The PDK used here is ASAP7 with modified .lib files: the timing, capacitance and power values were changed, while the .lef, .gds and wire RC files are unchanged. All results below are for the modified .lib, and differ from what the original PDK gives.

--- config.mk ---
export PLATFORM = asap7
export DESIGN_NAME = inst_feeder_flat
export DESIGN_NICKNAME = d
export VERILOG_FILES = /design/src/rtl/inst_feeder_if.sv /design/src/rtl/inst_feeder.sv /design/src/flat_wrapper.sv
export SDC_FILE = /design/constraint.sdc
export NUM_CORES = 2
export LEC_CHECK = 0
export CAP_MARGIN = 25
export CORE_UTILIZATION = 36
export CORNER = TC
export DETAILED_ROUTE_END_ITERATION = 7
export DONT_BUFFER_PORTS = 1
export HOLD_SLACK_MARGIN = 15.0
export PLACE_DENSITY = 0.5
export SKIP_CTS_REPAIR_TIMING = 1
export SLEW_MARGIN = 20
export SYNTH_ARGS = -nofsm -noshare
export SYNTH_HDL_FRONTEND = slang
export SYNTH_SLANG_ARGS = --single-unit
export TC_NLDM_LIB_FILES = /design/modified/asap7sc7p5t_AO_RVT_TT_nldm_211120.lib /design/modified/asap7sc7p5t_INVBUF_RVT_TT_nldm_220122.lib /design/modified/asap7sc7p5t_OA_RVT_TT_nldm_211120.lib /design/modified/asap7sc7p5t_SIMPLE_RVT_TT_nldm_211120.lib /design/modified/asap7sc7p5t_SEQ_RVT_TT_nldm_220123.lib
--- constraint.sdc ---
# times in ps, capacitances in fF
create_clock -name clk -period 428 [get_ports clk]
set_input_delay 0 -clock clk [delete_from_list [all_inputs] [get_ports clk]]
set_output_delay 0 -clock clk [all_outputs]
set_load 1 [all_outputs]
--- src/rtl/inst_feeder_if.sv ---
// Word-stream input plus instruction FIFO head/pop toward topcontrol.
interface inst_feeder_if #(
    parameter int unsigned INST_LEN = 220,
    parameter int unsigned WORD_LEN = 32
);
    logic                in_valid;
    logic                in_ready;
    logic [WORD_LEN-1:0] in_data;
    logic [INST_LEN-1:0] instruct;
    logic                inst_empty;
    logic                inst_req;

    modport master (
        output in_valid, in_data, inst_req,
        input  in_ready, instruct, inst_empty
    );

    modport slave (
        input  in_valid, in_data, inst_req,
        output in_ready, instruct, inst_empty
    );
endinterface

--- src/rtl/inst_feeder.sv ---
// Assembles fixed-length instructions from a 32-bit word stream into a small FIFO
// and counts out one program of inst_total instructions per start.
module inst_feeder #(
    parameter int unsigned INST_LEN   = 220,
    parameter int unsigned WORD_LEN   = 32,
    parameter int unsigned FIFO_DEPTH = 4,
    parameter int unsigned CNT_LEN    = 16
) (
    input  logic               clk,
    input  logic               rst_n,
    input  logic               start,
    input  logic [CNT_LEN-1:0] inst_total,
    output logic               busy,
    output logic               done,
    inst_feeder_if.slave       bus
);
    localparam int unsigned WORDS = (INST_LEN + WORD_LEN - 1) / WORD_LEN;
    localparam int unsigned ASM_W = WORDS * WORD_LEN;
    localparam int unsigned WCW   = (WORDS > 1) ? $clog2(WORDS) : 1;
    localparam int unsigned AW    = (FIFO_DEPTH > 1) ? $clog2(FIFO_DEPTH) : 1;
    localparam int unsigned PW    = AW + 1;

    localparam logic [WCW-1:0] LAST_WORD = WCW'(WORDS - 1);
    localparam logic [PW-1:0]  FULL_OCC  = PW'(FIFO_DEPTH);

    localparam logic [1:0] S_IDLE  = 2'd0;
    localparam logic [1:0] S_LOAD  = 2'd1;
    localparam logic [1:0] S_DRAIN = 2'd2;
    localparam logic [1:0] S_DONE  = 2'd3;

    logic [1:0]          state, state_n;
    logic [WCW-1:0]      word_cnt, word_cnt_n;
    logic [CNT_LEN-1:0]  remain_load, remain_load_n;
    logic [CNT_LEN-1:0]  remain_pop, remain_pop_n;
    logic [ASM_W-1:0]    asm_q, asm_n;
    logic [INST_LEN-1:0] push_data;
    logic [PW-1:0]       wr_ptr, wr_ptr_n, rd_ptr, rd_ptr_n, occ_n;
    logic [INST_LEN-1:0] mem [FIFO_DEPTH];

    logic inst_req_d;
    logic in_ready_q, in_ready_n;
    logic busy_q, busy_n;
    logic done_q, done_n;
    logic fifo_empty, fifo_full;
    logic xfer, push, pop_evt, pop;

    assign fifo_empty = (wr_ptr == rd_ptr);
    assign fifo_full  = (PW'(wr_ptr - rd_ptr) == FULL_OCC);

    // in_ready_q already folds in the full check, so a last-word transfer is always a legal push
    assign xfer    = bus.in_valid && in_ready_q;
    assign push    = xfer && (word_cnt == LAST_WORD);
    assign pop_evt = bus.inst_req && !inst_req_d;
    assign pop     = pop_evt && !fifo_empty;

    // Next-state, datapath and registered-output decode
    always_comb begin
        state_n       = state;
        word_cnt_n    = word_cnt;
        remain_load_n = remain_load;
        remain_pop_n  = pop ? (remain_pop - CNT_LEN'(1)) : remain_pop;
        asm_n         = asm_q;
        wr_ptr_n      = push ? (wr_ptr + PW'(1)) : wr_ptr;
        rd_ptr_n      = pop  ? (rd_ptr + PW'(1)) : rd_ptr;

        if (xfer) begin
            for (int k = 0; k < int'(WORDS); k++) begin
                if (word_cnt == WCW'(k)) begin
                    asm_n[k*WORD_LEN +: WORD_LEN] = bus.in_data;
                end
            end
            word_cnt_n = push ? '0 : (word_cnt + WCW'(1));
        end
        push_data = asm_n[INST_LEN-1:0];

        case (state)
            S_IDLE: begin
                if (start) begin
                    remain_load_n = inst_total;
                    remain_pop_n  = inst_total;
                    word_cnt_n    = '0;
                    state_n       = (inst_total == '0) ? S_DONE : S_LOAD;
                end
            end
            S_LOAD: begin
                if (push) begin
                    remain_load_n = remain_load - CNT_LEN'(1);
                    if (remain_load == CNT_LEN'(1)) begin
                        state_n = S_DRAIN;
                    end
                end
            end
            S_DRAIN: begin
                if (remain_pop == '0) begin
                    state_n = S_DONE;
                end
            end
            default: begin
                state_n = S_IDLE;
            end
        endcase

        // Outputs are registered, so they are derived from the post-edge values
        occ_n      = PW'(wr_ptr_n - rd_ptr_n);
        in_ready_n = (state_n == S_LOAD) && ((word_cnt_n != LAST_WORD) || (occ_n != FULL_OCC));
        busy_n     = (state_n == S_LOAD) || (state_n == S_DRAIN);
        done_n     = (state_n == S_DONE);
    end

    // State register
    always_ff @(posedge clk) begin
        if (!rst_n) begin
            state <= S_IDLE;
        end else begin
            state <= state_n;
        end
    end

    // Counters, assembly register, FIFO storage and output flops
    always_ff @(posedge clk) begin
        if (!rst_n) begin
            word_cnt    <= '0;
            remain_load <= '0;
            remain_pop  <= '0;
            asm_q       <= '0;
            wr_ptr      <= '0;
            rd_ptr      <= '0;
            inst_req_d  <= 1'b0;
            in_ready_q  <= 1'b0;
            busy_q      <= 1'b0;
            done_q      <= 1'b0;
            for (int i = 0; i < int'(FIFO_DEPTH); i++) begin
                mem[i] <= '0;
            end
        end else begin
            word_cnt    <= word_cnt_n;
            remain_load <= remain_load_n;
            remain_pop  <= remain_pop_n;
            asm_q       <= asm_n;
            wr_ptr      <= wr_ptr_n;
            rd_ptr      <= rd_ptr_n;
            inst_req_d  <= bus.inst_req;
            in_ready_q  <= in_ready_n;
            busy_q      <= busy_n;
            done_q      <= done_n;
            if (push) begin
                mem[wr_ptr[AW-1:0]] <= push_data;
            end
        end
    end

    assign bus.in_ready   = in_ready_q;
    assign bus.instruct   = mem[rd_ptr[AW-1:0]];
    assign bus.inst_empty = fifo_empty;
    assign busy           = busy_q;
    assign done           = done_q;

    // A pop request against an empty FIFO indicates a controller bug
    a_no_empty_pop: assert property (@(posedge clk) disable iff (!rst_n) !(pop_evt && fifo_empty));
endmodule

--- src/flat_wrapper.sv ---
// flat-port wrapper written by rule: the top's interface ports become plain ports
module inst_feeder_flat 
#(
    parameter int unsigned INST_LEN   = 220,
    parameter int unsigned WORD_LEN   = 32,
    parameter int unsigned FIFO_DEPTH = 4,
    parameter int unsigned CNT_LEN    = 16
)
  (clk, rst_n, start, inst_total, busy, done, bus_in_valid, bus_in_data, bus_inst_req, bus_in_ready, bus_instruct, bus_inst_empty);
  inst_feeder_if #(.INST_LEN(INST_LEN), .WORD_LEN(WORD_LEN)) bus_i ();
  input  logic clk;
  input  logic rst_n;
  input  logic start;
  input  logic [CNT_LEN-1:0] inst_total;
  output logic busy;
  output logic done;
  input wire logic [$bits(bus_i.in_valid)-1:0] bus_in_valid;
  input wire logic [$bits(bus_i.in_data)-1:0] bus_in_data;
  input wire logic [$bits(bus_i.inst_req)-1:0] bus_inst_req;
  output wire logic [$bits(bus_i.in_ready)-1:0] bus_in_ready;
  output wire logic [$bits(bus_i.instruct)-1:0] bus_instruct;
  output wire logic [$bits(bus_i.inst_empty)-1:0] bus_inst_empty;
  assign bus_i.in_valid = bus_in_valid;
  assign bus_i.in_data = bus_in_data;
  assign bus_i.inst_req = bus_inst_req;
  assign bus_in_ready = bus_i.in_ready;
  assign bus_instruct = bus_i.instruct;
  assign bus_inst_empty = bus_i.inst_empty;
  inst_feeder #(.INST_LEN(INST_LEN), .WORD_LEN(WORD_LEN), .FIFO_DEPTH(FIFO_DEPTH), .CNT_LEN(CNT_LEN)) u_core (.clk(clk), .rst_n(rst_n), .start(start), .inst_total(inst_total), .busy(busy), .done(done), .bus(bus_i));
endmodule
--- asap7_excerpts/config.mk ---
# Some lines of asap7/config.mk
# A value set with ?= is a default, which the design's own settings replace.
export DONT_USE_CELLS          = *x1p*_ASAP7* *xp*_ASAP7*
export DONT_USE_CELLS          += SDF* ICG*
export IO_PLACER_H             ?= M4
export IO_PLACER_V             ?= M5
export PLACE_DENSITY ?= 0.60
export MIN_ROUTING_LAYER       ?= M2
export MIN_CLK_ROUTING_LAYER   ?= M4
export MAX_ROUTING_LAYER       ?= M7
--- asap7_excerpts/tech.lef ---
# Some lines of asap7/lef/asap7_tech_1x_201209.lef
LAYER M1
  TYPE ROUTING ;
  DIRECTION VERTICAL ;
  PITCH 0.036 ;
  WIDTH 0.018 ;
END M1
LAYER M2
  TYPE ROUTING ;
  DIRECTION HORIZONTAL ;
  WIDTH 0.018 ;
  PITCH 0.045 0.036 ;
END M2
LAYER M3
  TYPE ROUTING ;
  DIRECTION VERTICAL ;
  PITCH 0.036 ;
  WIDTH 0.018 ;
END M3
LAYER M4
  TYPE ROUTING ;
  DIRECTION HORIZONTAL ;
  PITCH 0.048 ;
  WIDTH 0.024 ;
END M4
LAYER M5
  TYPE ROUTING ;
  DIRECTION VERTICAL ;
  PITCH 0.048 ;
  WIDTH 0.024 ;
END M5
LAYER M6
  TYPE ROUTING ;
  DIRECTION HORIZONTAL ;
  PITCH 0.064 ;
  WIDTH 0.032 ;
END M6
LAYER M7
  TYPE ROUTING ;
  DIRECTION VERTICAL ;
  PITCH 0.064 ;
  WIDTH 0.032 ;
  TYPE ROUTING ;
  DIRECTION VERTICAL ;
END M7
# Some lines of asap7/lef/asap7sc7p5t_28_R_1x_220121a.lef
SITE asap7sc7p5t
  CLASS CORE ;
  SIZE 0.054 BY 0.270 ;
END asap7sc7p5t
--- asap7_excerpts/setRC.tcl ---
# Some lines of asap7/setRC.tcl
# kohm/um and fF/um, for estimates until the routed wires are extracted.
set_layer_rc -layer M2 -resistance 4.62311E-02 -capacitance 1.84542E-01
set_layer_rc -layer M3 -resistance 3.63251E-02 -capacitance 1.53955E-01
set_layer_rc -layer M4 -resistance 2.03083E-02 -capacitance 1.89434E-01
set_layer_rc -layer M5 -resistance 1.93005E-02 -capacitance 1.71593E-01
set_layer_rc -layer M6 -resistance 1.18619E-02 -capacitance 1.76146E-01
set_layer_rc -layer M7 -resistance 1.25311E-02 -capacitance 1.47030E-01
set_wire_rc -signal -resistance 3.23151E-02 -capacitance 1.73323E-01
set_wire_rc -clock -resistance 5.13971E-02 -capacitance 1.44549E-01
--- asap7_excerpts/modified/cells.lib ---
/* Modified .lib (not the original ASAP7 values) */
/* Excerpt of the modified library that the flow read. It holds, for a selection of cell families,
   the type with the most instances after synthesis. It also covers part of the worst setup path
   after layout. Delay tables are given for some arcs of that path, cut to the rows and columns near
   its slews and loads. The other tables are samples, cut to their first index points. All files
   have the units and conditions of the first. Other cells, attributes and tables are omitted. */
/* /design/modified/asap7sc7p5t_AO_RVT_TT_nldm_211120.lib (modified) */
library (asap7sc7p5t_AO_RVT_TT_nldm_211120) {
  delay_model : table_lookup;
  capacitive_load_unit (1,ff);
  leakage_power_unit : "1pW";
  time_unit : "1ps";
  voltage_unit : "1V";
  input_threshold_pct_fall : 50;
  input_threshold_pct_rise : 50;
  nom_voltage : 0.7;
  output_threshold_pct_fall : 50;
  output_threshold_pct_rise : 50;
  slew_lower_threshold_pct_fall : 10;
  slew_lower_threshold_pct_rise : 10;
  slew_upper_threshold_pct_fall : 90;
  slew_upper_threshold_pct_rise : 90;
  lu_table_template (delay_template_7x7_x1) {
    variable_1 : input_net_transition;
    variable_2 : total_output_net_capacitance;
  }
  power_lut_template (power_template_7x7_x1) {
    variable_1 : input_transition_time;
    variable_2 : total_output_net_capacitance;
  }
  cell (AO21x1_ASAP7_75t_R) {
    area : 0.08748;
    leakage_power () {
      value : 53.3865;
    }
    pin (Y) {
      direction : output;
      function : "(A1 * A2) + (B)";
      internal_power () {
        related_pin : "B";
        when : "(!A1 * !A2)";
        rise_power (power_template_7x7_x1) {
          index_1 ("5, 10, 20");
          index_2 ("0.72, 1.44, 2.88");
          values ( \
            "0.0656968, 0.0683319, 0.0704893", \
            "0.0629928, 0.065479, 0.0677157", \
            "0.0603434, 0.0624388, 0.0652613" \
          );
        }
      }
    }
    pin (A1) {
      direction : input;
      capacitance : 0.522663;
    }
    pin (A2) {
      direction : input;
      capacitance : 0.535819;
    }
    pin (B) {
      direction : input;
      capacitance : 0.536493;
    }
  }
  cell (AO21x2_ASAP7_75t_R) {
    area : 0.10206;
    pin (Y) {
      direction : output;
      function : "(A1 * A2) + (B)";
      timing () {
        related_pin : "A1";
        timing_sense : positive_unate;
        timing_type : combinational;
        cell_fall (delay_template_7x7_x1) {
          index_1 ("80, 160, 320");
          index_2 ("1.44, 2.88, 5.76");
          values ( \
            "66.4229, 71.9001, 80.7705", \
            "85.6717, 91.5927, 100.609", \
            "112.153, 118.824, 128.858" \
          );
        }
      }
    }
    pin (A1) {
      direction : input;
      capacitance : 0.522959;
    }
    pin (A2) {
      direction : input;
      capacitance : 0.537492;
    }
    pin (B) {
      direction : input;
      capacitance : 0.538099;
    }
  }
}
/* /design/modified/asap7sc7p5t_INVBUF_RVT_TT_nldm_220122.lib (modified) */
library (asap7sc7p5t_INVBUF_RVT_TT_nldm_211120) {
  lu_table_template (delay_template_7x7_x1) {
    variable_1 : input_net_transition;
    variable_2 : total_output_net_capacitance;
  }
  power_lut_template (power_template_7x7_x1) {
    variable_1 : input_transition_time;
    variable_2 : total_output_net_capacitance;
  }
  cell (BUFx2_ASAP7_75t_R) {
    area : 0.0729;
    leakage_power () {
      value : 68.213;
    }
    pin (Y) {
      direction : output;
      function : "A";
      internal_power () {
        related_pin : "A";
        rise_power (power_template_7x7_x1) {
          index_1 ("5, 10, 20");
          index_2 ("1.44, 2.88, 5.76");
          values ( \
            "0.152938, 0.160252, 0.166856", \
            "0.14973, 0.156437, 0.163916", \
            "0.143054, 0.147335, 0.152137" \
          );
        }
      }
    }
    pin (A) {
      direction : input;
      capacitance : 0.577021;
    }
  }
  cell (BUFx3_ASAP7_75t_R) {
    area : 0.08748;
    pin (Y) {
      direction : output;
      function : "A";
      timing () {
        related_pin : "A";
        timing_sense : positive_unate;
        timing_type : combinational;
        cell_fall (delay_template_7x7_x1) {
          index_1 ("20, 40");
          index_2 ("1.44, 2.88, 5.76");
          values ( \
            "27.7484, 30.5379, 35.2457", \
            "35.568, 38.5026, 43.3666" \
          );
        }
      }
    }
    pin (A) {
      direction : input;
      capacitance : 0.679957;
    }
  }
  cell (BUFx6f_ASAP7_75t_R) {
    area : 0.1458;
    pin (Y) {
      direction : output;
      function : "A";
      timing () {
        related_pin : "A";
        timing_sense : positive_unate;
        timing_type : combinational;
        cell_fall (delay_template_7x7_x1) {
          index_1 ("10, 20, 40");
          index_2 ("2.88, 5.76, 11.52, 23.04, 46.08, 92.16, 184.32");
          values ( \
            "22.2841, 25.1196, 29.8665, 38.3356, 54.4944, 86.3963, 150.045", \
            "26.7881, 29.5834, 34.3308, 42.7798, 58.9148, 90.7553, 154.404", \
            "34.3649, 37.2989, 42.2113, 50.7295, 66.8433, 98.8437, 162.503" \
          );
        }
      }
    }
    pin (A) {
      direction : input;
      capacitance : 1.2991;
    }
  }
  cell (INVx1_ASAP7_75t_R) {
    area : 0.04374;
    leakage_power () {
      value : 27.1142;
    }
    pin (Y) {
      direction : output;
      function : "!A";
      timing () {
        related_pin : "A";
        timing_sense : negative_unate;
        timing_type : combinational;
        cell_rise (delay_template_7x7_x1) {
          index_1 ("5, 10, 20");
          index_2 ("0.72, 1.44, 2.88");
          values ( \
            "10.2226, 14.5651, 23.0517", \
            "12.8751, 17.1915, 25.6231", \
            "17.1579, 22.5975, 31.3236" \
          );
        }
      }
    }
    pin (A) {
      direction : input;
      capacitance : 0.464946;
    }
  }
}
/* /design/modified/asap7sc7p5t_OA_RVT_TT_nldm_211120.lib (modified) */
library (asap7sc7p5t_OA_RVT_TT_nldm_211120) {
  lu_table_template (delay_template_7x7_x1) {
    variable_1 : input_net_transition;
    variable_2 : total_output_net_capacitance;
  }
  cell (OA211x2_ASAP7_75t_R) {
    area : 0.11664;
    leakage_power () {
      value : 115.666;
    }
    pin (Y) {
      direction : output;
      function : "(A1 * B * C) + (A2 * B * C)";
      timing () {
        related_pin : "A1";
        timing_sense : positive_unate;
        timing_type : combinational;
        cell_rise (delay_template_7x7_x1) {
          index_1 ("5, 10, 20");
          index_2 ("1.44, 2.88");
          values ( \
            "29.6961, 34.4221", \
            "31.2866, 36.0185", \
            "34.7804, 39.4952" \
          );
        }
      }
    }
    pin (A1) {
      direction : input;
      capacitance : 0.502735;
    }
    pin (A2) {
      direction : input;
      capacitance : 0.532415;
    }
    pin (B) {
      direction : input;
      capacitance : 0.405626;
    }
    pin (C) {
      direction : input;
      capacitance : 0.416588;
    }
  }
}
/* /design/modified/asap7sc7p5t_SIMPLE_RVT_TT_nldm_211120.lib (modified) */
library (asap7sc7p5t_SIMPLE_RVT_TT_nldm_211120) {
  lu_table_template (delay_template_7x7_x1) {
    variable_1 : input_net_transition;
    variable_2 : total_output_net_capacitance;
  }
  cell (AND3x1_ASAP7_75t_R) {
    area : 0.08748;
    leakage_power () {
      value : 42.3192;
    }
    pin (Y) {
      direction : output;
      function : "(A * B * C)";
      timing () {
        related_pin : "A";
        timing_sense : positive_unate;
        timing_type : combinational;
        cell_rise (delay_template_7x7_x1) {
          index_1 ("5, 10");
          index_2 ("0.72, 1.44");
          values ( \
            "19.9319, 23.3739", \
            "21.1111, 24.5961" \
          );
        }
      }
    }
    pin (A) {
      direction : input;
      capacitance : 0.548472;
    }
    pin (B) {
      direction : input;
      capacitance : 0.514304;
    }
    pin (C) {
      direction : input;
      capacitance : 0.51363;
    }
  }
  cell (NAND2x1_ASAP7_75t_R) {
    area : 0.08748;
    leakage_power () {
      value : 55.6537;
    }
    pin (Y) {
      direction : output;
      function : "(!A) + (!B)";
      timing () {
        related_pin : "A";
        timing_sense : negative_unate;
        timing_type : combinational;
        cell_rise (delay_template_7x7_x1) {
          index_1 ("5, 10");
          index_2 ("0.72, 1.44");
          values ( \
            "14.4242, 18.5444", \
            "16.8086, 21.0641" \
          );
        }
      }
    }
    pin (A) {
      direction : input;
      capacitance : 0.851557;
    }
    pin (B) {
      direction : input;
      capacitance : 0.851685;
    }
  }
  cell (NOR2x1_ASAP7_75t_R) {
    area : 0.08748;
    leakage_power () {
      value : 59.9058;
    }
    pin (Y) {
      direction : output;
      function : "(!A * !B)";
      timing () {
        related_pin : "A";
        timing_sense : negative_unate;
        timing_type : combinational;
        cell_rise (delay_template_7x7_x1) {
          index_1 ("5, 10");
          index_2 ("0.72, 1.44");
          values ( \
            "11.7751, 15.3347", \
            "13.6828, 17.2705" \
          );
        }
      }
    }
    pin (A) {
      direction : input;
      capacitance : 0.89121;
    }
    pin (B) {
      direction : input;
      capacitance : 0.90529;
    }
  }
  cell (OR5x2_ASAP7_75t_R) {
    area : 0.13122;
    leakage_power () {
      value : 84.5078;
    }
    pin (Y) {
      direction : output;
      function : "(A) + (B) + (C) + (D) + (E)";
      timing () {
        related_pin : "A";
        timing_sense : positive_unate;
        timing_type : combinational;
        cell_rise (delay_template_7x7_x1) {
          index_1 ("5, 10, 20");
          index_2 ("1.44, 2.88, 5.76");
          values ( \
            "24.4836, 28.8679, 36.6157", \
            "26.6136, 30.903, 38.6606", \
            "31.0017, 35.3581, 43.0841" \
          );
        }
      }
    }
    pin (A) {
      direction : input;
      capacitance : 0.429197;
    }
    pin (B) {
      direction : input;
      capacitance : 0.389667;
    }
    pin (C) {
      direction : input;
      capacitance : 0.388136;
    }
    pin (D) {
      direction : input;
      capacitance : 0.389396;
    }
    pin (E) {
      direction : input;
      capacitance : 0.42014;
    }
  }
  cell (XNOR2x2_ASAP7_75t_R) {
    area : 0.16038;
    leakage_power () {
      value : 106.442;
    }
    pin (Y) {
      direction : output;
      function : "(A * B) + (!A * !B)";
      timing () {
        related_pin : "A";
        timing_sense : positive_unate;
        timing_type : combinational;
        when : "B";
        cell_rise (delay_template_7x7_x1) {
          index_1 ("5, 10, 20");
          index_2 ("1.44, 2.88");
          values ( \
            "31.2817, 36.561", \
            "32.9311, 38.2096", \
            "36.1425, 41.4036" \
          );
        }
      }
    }
    pin (A) {
      direction : input;
      capacitance : 0.836483;
    }
    pin (B) {
      direction : input;
      capacitance : 0.808699;
    }
  }
}
/* /design/modified/asap7sc7p5t_SEQ_RVT_TT_nldm_220123.lib (modified) */
library (asap7sc7p5t_SEQ_RVT_TT_nldm_220123) {
  lu_table_template (delay_template_7x7) {
    variable_1 : input_net_transition;
    variable_2 : total_output_net_capacitance;
  }
  power_lut_template (passive_power_template_7x1) {
    variable_1 : input_transition_time;
  }
  cell (DFFHQNx1_ASAP7_75t_R) {
    area : 0.2916;
    leakage_power () {
      value : 87.3001;
    }
    pin (QN) {
      direction : output;
      function : "IQN";
    }
    pin (CLK) {
      direction : input;
      capacitance : 0.488978;
      internal_power () {
        when : "(!D * !QN)";
        fall_power (passive_power_template_7x1) {
          index_1 ("5, 10, 20");
          values ( \
            "0.482023, 0.47914, 0.474185" \
          );
        }
      }
    }
    pin (D) {
      direction : input;
      capacitance : 0.575587;
    }
    ff (IQN,IQNN) {
      clocked_on : "CLK";
      next_state : "!D";
    }
  }
  cell (DFFHQNx3_ASAP7_75t_R) {
    area : 0.32076;
    pin (QN) {
      direction : output;
      function : "IQN";
      timing () {
        related_pin : "CLK";
        timing_sense : non_unate;
        timing_type : rising_edge;
        cell_fall (delay_template_7x7) {
          index_1 ("10, 20, 40");
          index_2 ("1.44, 2.88");
          values ( \
            "88.2837, 94.7371", \
            "92.6395, 99.0974", \
            "100.096, 106.554" \
          );
        }
      }
    }
    pin (CLK) {
      direction : input;
      capacitance : 0.48952;
    }
    pin (D) {
      direction : input;
      capacitance : 0.57544;
    }
    ff (IQN,IQNN) {
      clocked_on : "CLK";
      next_state : "!D";
    }
  }
}
(results with the modified .lib)
[Cells and area after synthesis, for the excerpt's cell types]
Instances and area
  DFFHQNx1: count 1119, area of all instances 326.300 µm²
  INVx1: count 900, area of all instances 39.366 µm²
  BUFx2: count 716, area of all instances 52.196 µm²
  AO21x1: count 589, area of all instances 51.526 µm²
  NAND2x1: count 330, area of all instances 28.868 µm²
  OA211x2: count 324, area of all instances 37.791 µm²
  NOR2x1: count 322, area of all instances 28.169 µm²
  AND3x1: count 303, area of all instances 26.506 µm²
  BUFx3: count 236, area of all instances 20.645 µm²
  AO21x2: count 160, area of all instances 16.330 µm²
  BUFx6f: count 122, area of all instances 17.788 µm²
  XNOR2x2: count 20, area of all instances 3.208 µm²
  OR5x2: count 5, area of all instances 0.656 µm²
  other types (29): count 962, area of all instances 111.624 µm²
  all cells: count 6108, area of all instances 760.974 µm²

[Cell delays on the worst setup path of the routed design]
Extracted parasitics: loads include the wires, and delays are computed at the effective capacitance, not at the whole load.
Start of the path
  kind: reg-to-output
  clock arrival at the launching flip-flop: 129.3 ps
Arc by arc
  DFFHQNx3: timing arc CLK -> QN, edge in and out rise -> fall, wire delay to the input 0.0 ps, input slew 22.7 ps, fanout 2, load capacitance 2.18 fF, arc delay 97.0 ps, arrival at the output 226.2 ps
  BUFx6f: timing arc A -> Y, edge in and out fall -> fall, wire delay to the input 0.1 ps, input slew 38.2 ps, fanout 4, load capacitance 9.05 fF, arc delay 39.1 ps, arrival at the output 265.4 ps
  BUFx3: timing arc A -> Y, edge in and out fall -> fall, wire delay to the input 0.6 ps, input slew 20.8 ps, fanout 1, load capacitance 1.40 fF, arc delay 28.0 ps, arrival at the output 294.0 ps
  BUFx6f: timing arc A -> Y, edge in and out fall -> fall, wire delay to the input 0.1 ps, input slew 10.2 ps, fanout 72, load capacitance 71.61 fF, arc delay 38.7 ps, arrival at the output 332.8 ps
  AO21x2: timing arc A1 -> Y, edge in and out fall -> fall, wire delay to the input 101.3 ps, input slew 327.3 ps, fanout 1, load capacitance 3.31 fF, arc delay 121.3 ps, arrival at the output 555.3 ps
End of the path
  arrival time: 556.5 ps
  data required time: 428.0 ps
  path slack: -128.5 ps

(results with the modified .lib)
==> impl_metrics.csv <==
group,metric,value,unit
clocking,cts_buffer_depth,3,
timing,slew_viol_final,37,
drt,wl,21.5,mm
placed_design,gp_congestion,0.542,
clocking,htreeDepth,2,
worst_setup_path,worstSetupPathType,"reg -> out",
final_layout,fin_cells,6045,
worst_setup_path,crit_fanout,72,
worst_setup_path,rrSetupSlack,-29,ps
global_route,grt_max_degree,187,
drt,wire_per_inst,3.56,µm
yosys,ys_seq_elements,1119,
yosys,seq_area_frac_synth,42.9,%
final_layout,area.growth.synth_to_final,1.08,%
timing,hold_viol,0,
placed_design,io_buffers,0,
timing,setup_viol,422,
power_and_ir_drop,power_frac_clock,45.8,%
global_route,grt_pass1_wl,27.8,mm
worst_setup_path,slowest_stage,"AO21x2",
power_and_ir_drop,total_power,5.25,mW
power_and_ir_drop,internal_power,3.93,mW
die,die_h,48.0,µm
final_layout,drive_gt1_share,28.2,%
worst_setup_path,r2r_cells,7,
yosys,syn_area,761,µm²
worst_hold_path,hold_path_class,"in -> reg",
run_status,violations,"max-slew violations, negative setup slack",
clocking,path_clk_slew,23,ps
timing,skew,14.6,ps
worst_setup_path,startpoint_type,"flip-flop",
yosys,synth_cell_type_count,42,
timing,maxSlewHeadroom,-10.4,%
worst_setup_path,path_common_cell,"BUFx6f",
timing,final.setup.worst_slack,-128,ps
timing,layout_min_cycle_time,556,ps
power_and_ir_drop,p_sw,1.32,mW
power_and_ir_drop,swShare,25.1,%
yosys,ys_warn_count,1,
timing,max_freq,1.80,GHz
yosys,syn_inst,6108,
placed_design,dp.cells,5581,
worst_setup_path,reg2reg_to,"u_core.mem[0][84]",
final_layout,final_common_cell,"DFFHQNx1",
global_route,grtUsageTotal,9.96,%
die,rows,169,
worst_hold_path,min_path_cells,4,
worst_hold_path,holdPathEnd,"u_core.asm_q[1]",
worst_setup_path,end_kind,"output pin",
timing,post-route-period-util,130,%
drt,first_pass_iters,6,
die,die_area,0.00230,mm²
yosys,synth_nets,6161,
clocking,tritoncts,"done",
global_route,grt_pass1_vias,41200,
worst_setup_path,max_stage_delay,121,ps
power_and_ir_drop,p_comb_share,4.6,%
drt,drc_errors,0,
die,core-area,0.00209,mm²
yosys,synthArstFlopShare,0,%
global_route,overflow,0,
drt,vias,51400,
worst_setup_path,cp_cell_sequence,"BUFx6f > BUFx3 > BUFx6f > AO21x2",
die,start_util,36.3,%
clocking,clock_latency,130,ps
yosys,syn_avg_cell_area,0.125,µm²
run_status,status,"finished, violations left",
final_layout,final_cell_mix,"DFFHQNx1, INVx1, AO21x1",
power_and_ir_drop,p_leak,388,nW
placed_design,preCtsSetupSlack,11.0,ps
power_and_ir_drop,peakVddDrop,4.67,mV
die,die_w,48.0,µm
final_layout,diodes,0,
drt,vias_per_cell,8.50,
placed_design,hpwl,11.4,mm
power_and_ir_drop,powerDensity,6830,mW/mm²
timing,rsz0062_at_grt,"yes",
final_layout,finalNetCount,5631,
clocking,cts_sinks,1119,
drt,drt_iter0_drc,1274,
worst_setup_path,worst_ep_required_time,428,ps
worst_setup_path,rr_startpoint,"u_core.word_cnt[1]",
timing,worst_pin_slew,353,ps
drt,antenna_left,0,
power_and_ir_drop,p_seq_share,49.6,%
die,ios,277,
worst_setup_path,crit_arrival,556,ps
yosys,ys.flop_type,"DFFHQNx1",
clocking,cts_buffers,57,
worst_hold_path,min-delay-start,"rst_n",
clocking,root_buffer,"BUFx16f",
flow_run,max_cap_violations,0,
## worst max-delay path: cells and delay by family, from the launching register on
| family | cells | cell delay, ps |
|---|---|---|
| AOI/OAI and AO/OA | 1 | 121 |
| buffers and inverters | 3 | 106 |
| DFF | 1 | 97 |
## logic make-up after synthesis
family / after synthesis / share of synthesized area [%]
buffers and inverters: 2003 / 17.6
AOI/OAI and AO/OA: 1814 / 25.7
and+or+nand+nor: 1147 / 13.3
DFF: 1119 / 42.9
xor gates and xnor gates: 25 / 0.527
## power by group through the flow
stage / Sequential [mW] / Clock, mW / Combinational (mW)
after floorplan: 2.72 / 0 / 0.130
after global placement: 2.72 / 0 / 0.145
after detailed placement: 2.72 / 0 / 0.145
after CTS: 2.61 / 2.42 / 0.145
after global routing: 2.61 / 2.51 / 0.250
final: 2.61 / 2.40 / 0.240
## how the worst max path moves through the flow
stage	slack (ps)	depth (start not counted)	to	from
3_5_place_dp	11	7	u_core.mem[0][84]	u_core.word_cnt[1]
4_1_cts	-133	6	bus_instruct[91]	u_core.rd_ptr[1]
6_report	-128	4	bus_instruct[78]	u_core.rd_ptr[0]
3_3_place_gp	9	7	u_core.mem[2][38]	u_core.word_cnt[1]
2_1_floorplan	16	9	u_core.mem[2][101]	u_core.word_cnt[2]
5_1_grt	-143	4	bus_instruct[75]	u_core.rd_ptr[0]
## sequential cells by signal, indices dropped and copies added (netlist names)
| register | count |
|---|---|
| u_core.asm_q | 192 |
| u_core.bus.in_ready | 1 |
| u_core.busy | 1 |
| u_core.done | 1 |
| u_core.inst_req_d | 1 |
| u_core.mem | 880 |
| u_core.rd_ptr | 3 |
| u_core.remain_load | 16 |
| u_core.remain_pop | 16 |
| u_core.state | 2 |
| u_core.word_cnt | 3 |
| u_core.wr_ptr | 3 |
## metrics by stage
step	util [%]	hold slack, ps	instance area [µm²]	setup TNS (ps)
detailed placement	33.4	2.87	700	0
finish	36.7	16.1	769	-16860
CTS	34.8	-153	729	-19623
floorplan	-	1.69	761	0
global route	36.7	14.6	769	-22994
global placement	33.4	2.84	700	0
## cells in the mapped netlist, drive strengths merged, types with 6 or more instances
cell type | n | area (µm²)
OA21 | 110 | 11.2
OA211 | 324 | 37.8
INV | 906 | 39.8
AO22 | 192 | 26.9
XNOR2 | 20 | 3.21
AND4 | 10 | 1.02
AND2 | 152 | 13.3
DFFHQN | 1119 | 326
AO32 | 414 | 48.3
AO21 | 749 | 67.9
BUF | 1097 | 94.0
NOR2 | 322 | 28.2
OR4 | 7 | 0.744
OR5 | 6 | 0.773
AND3 | 303 | 26.5
AOI21 | 11 | 1.28
AND5 | 7 | 0.991
NAND2 | 330 | 28.9
## layout make-up
class                           count  area, µm²
Clock buffer                       65       26.4
Clock inverter                     38       3.16
Fill cell                        9609       1330
Inverter                          906       40.0
Multi-Input combinational cell   2986        303
Sequential cell                  1119        326
Tap cell                          423       12.3
Timing Repair Buffer              508       57.4
## layer usage
layer | vias up | wire length [µm] | GRT usage [%] | share of wire [%]
M3 | 2895 | 10200 | 19.9 | 47
M7 | - | 0 | 0 | 0
M1 | 18900 | - | - | -
M2 | 29300 | 8680 | 23.9 | 40
M4 | 331 | 2230 | 3.18 | 10
M5 | 4 | 449 | 1.50 | 2.1
M6 | 0 | 4 | 0.0239 | 0.019
(Power assumes the default switching activity.)
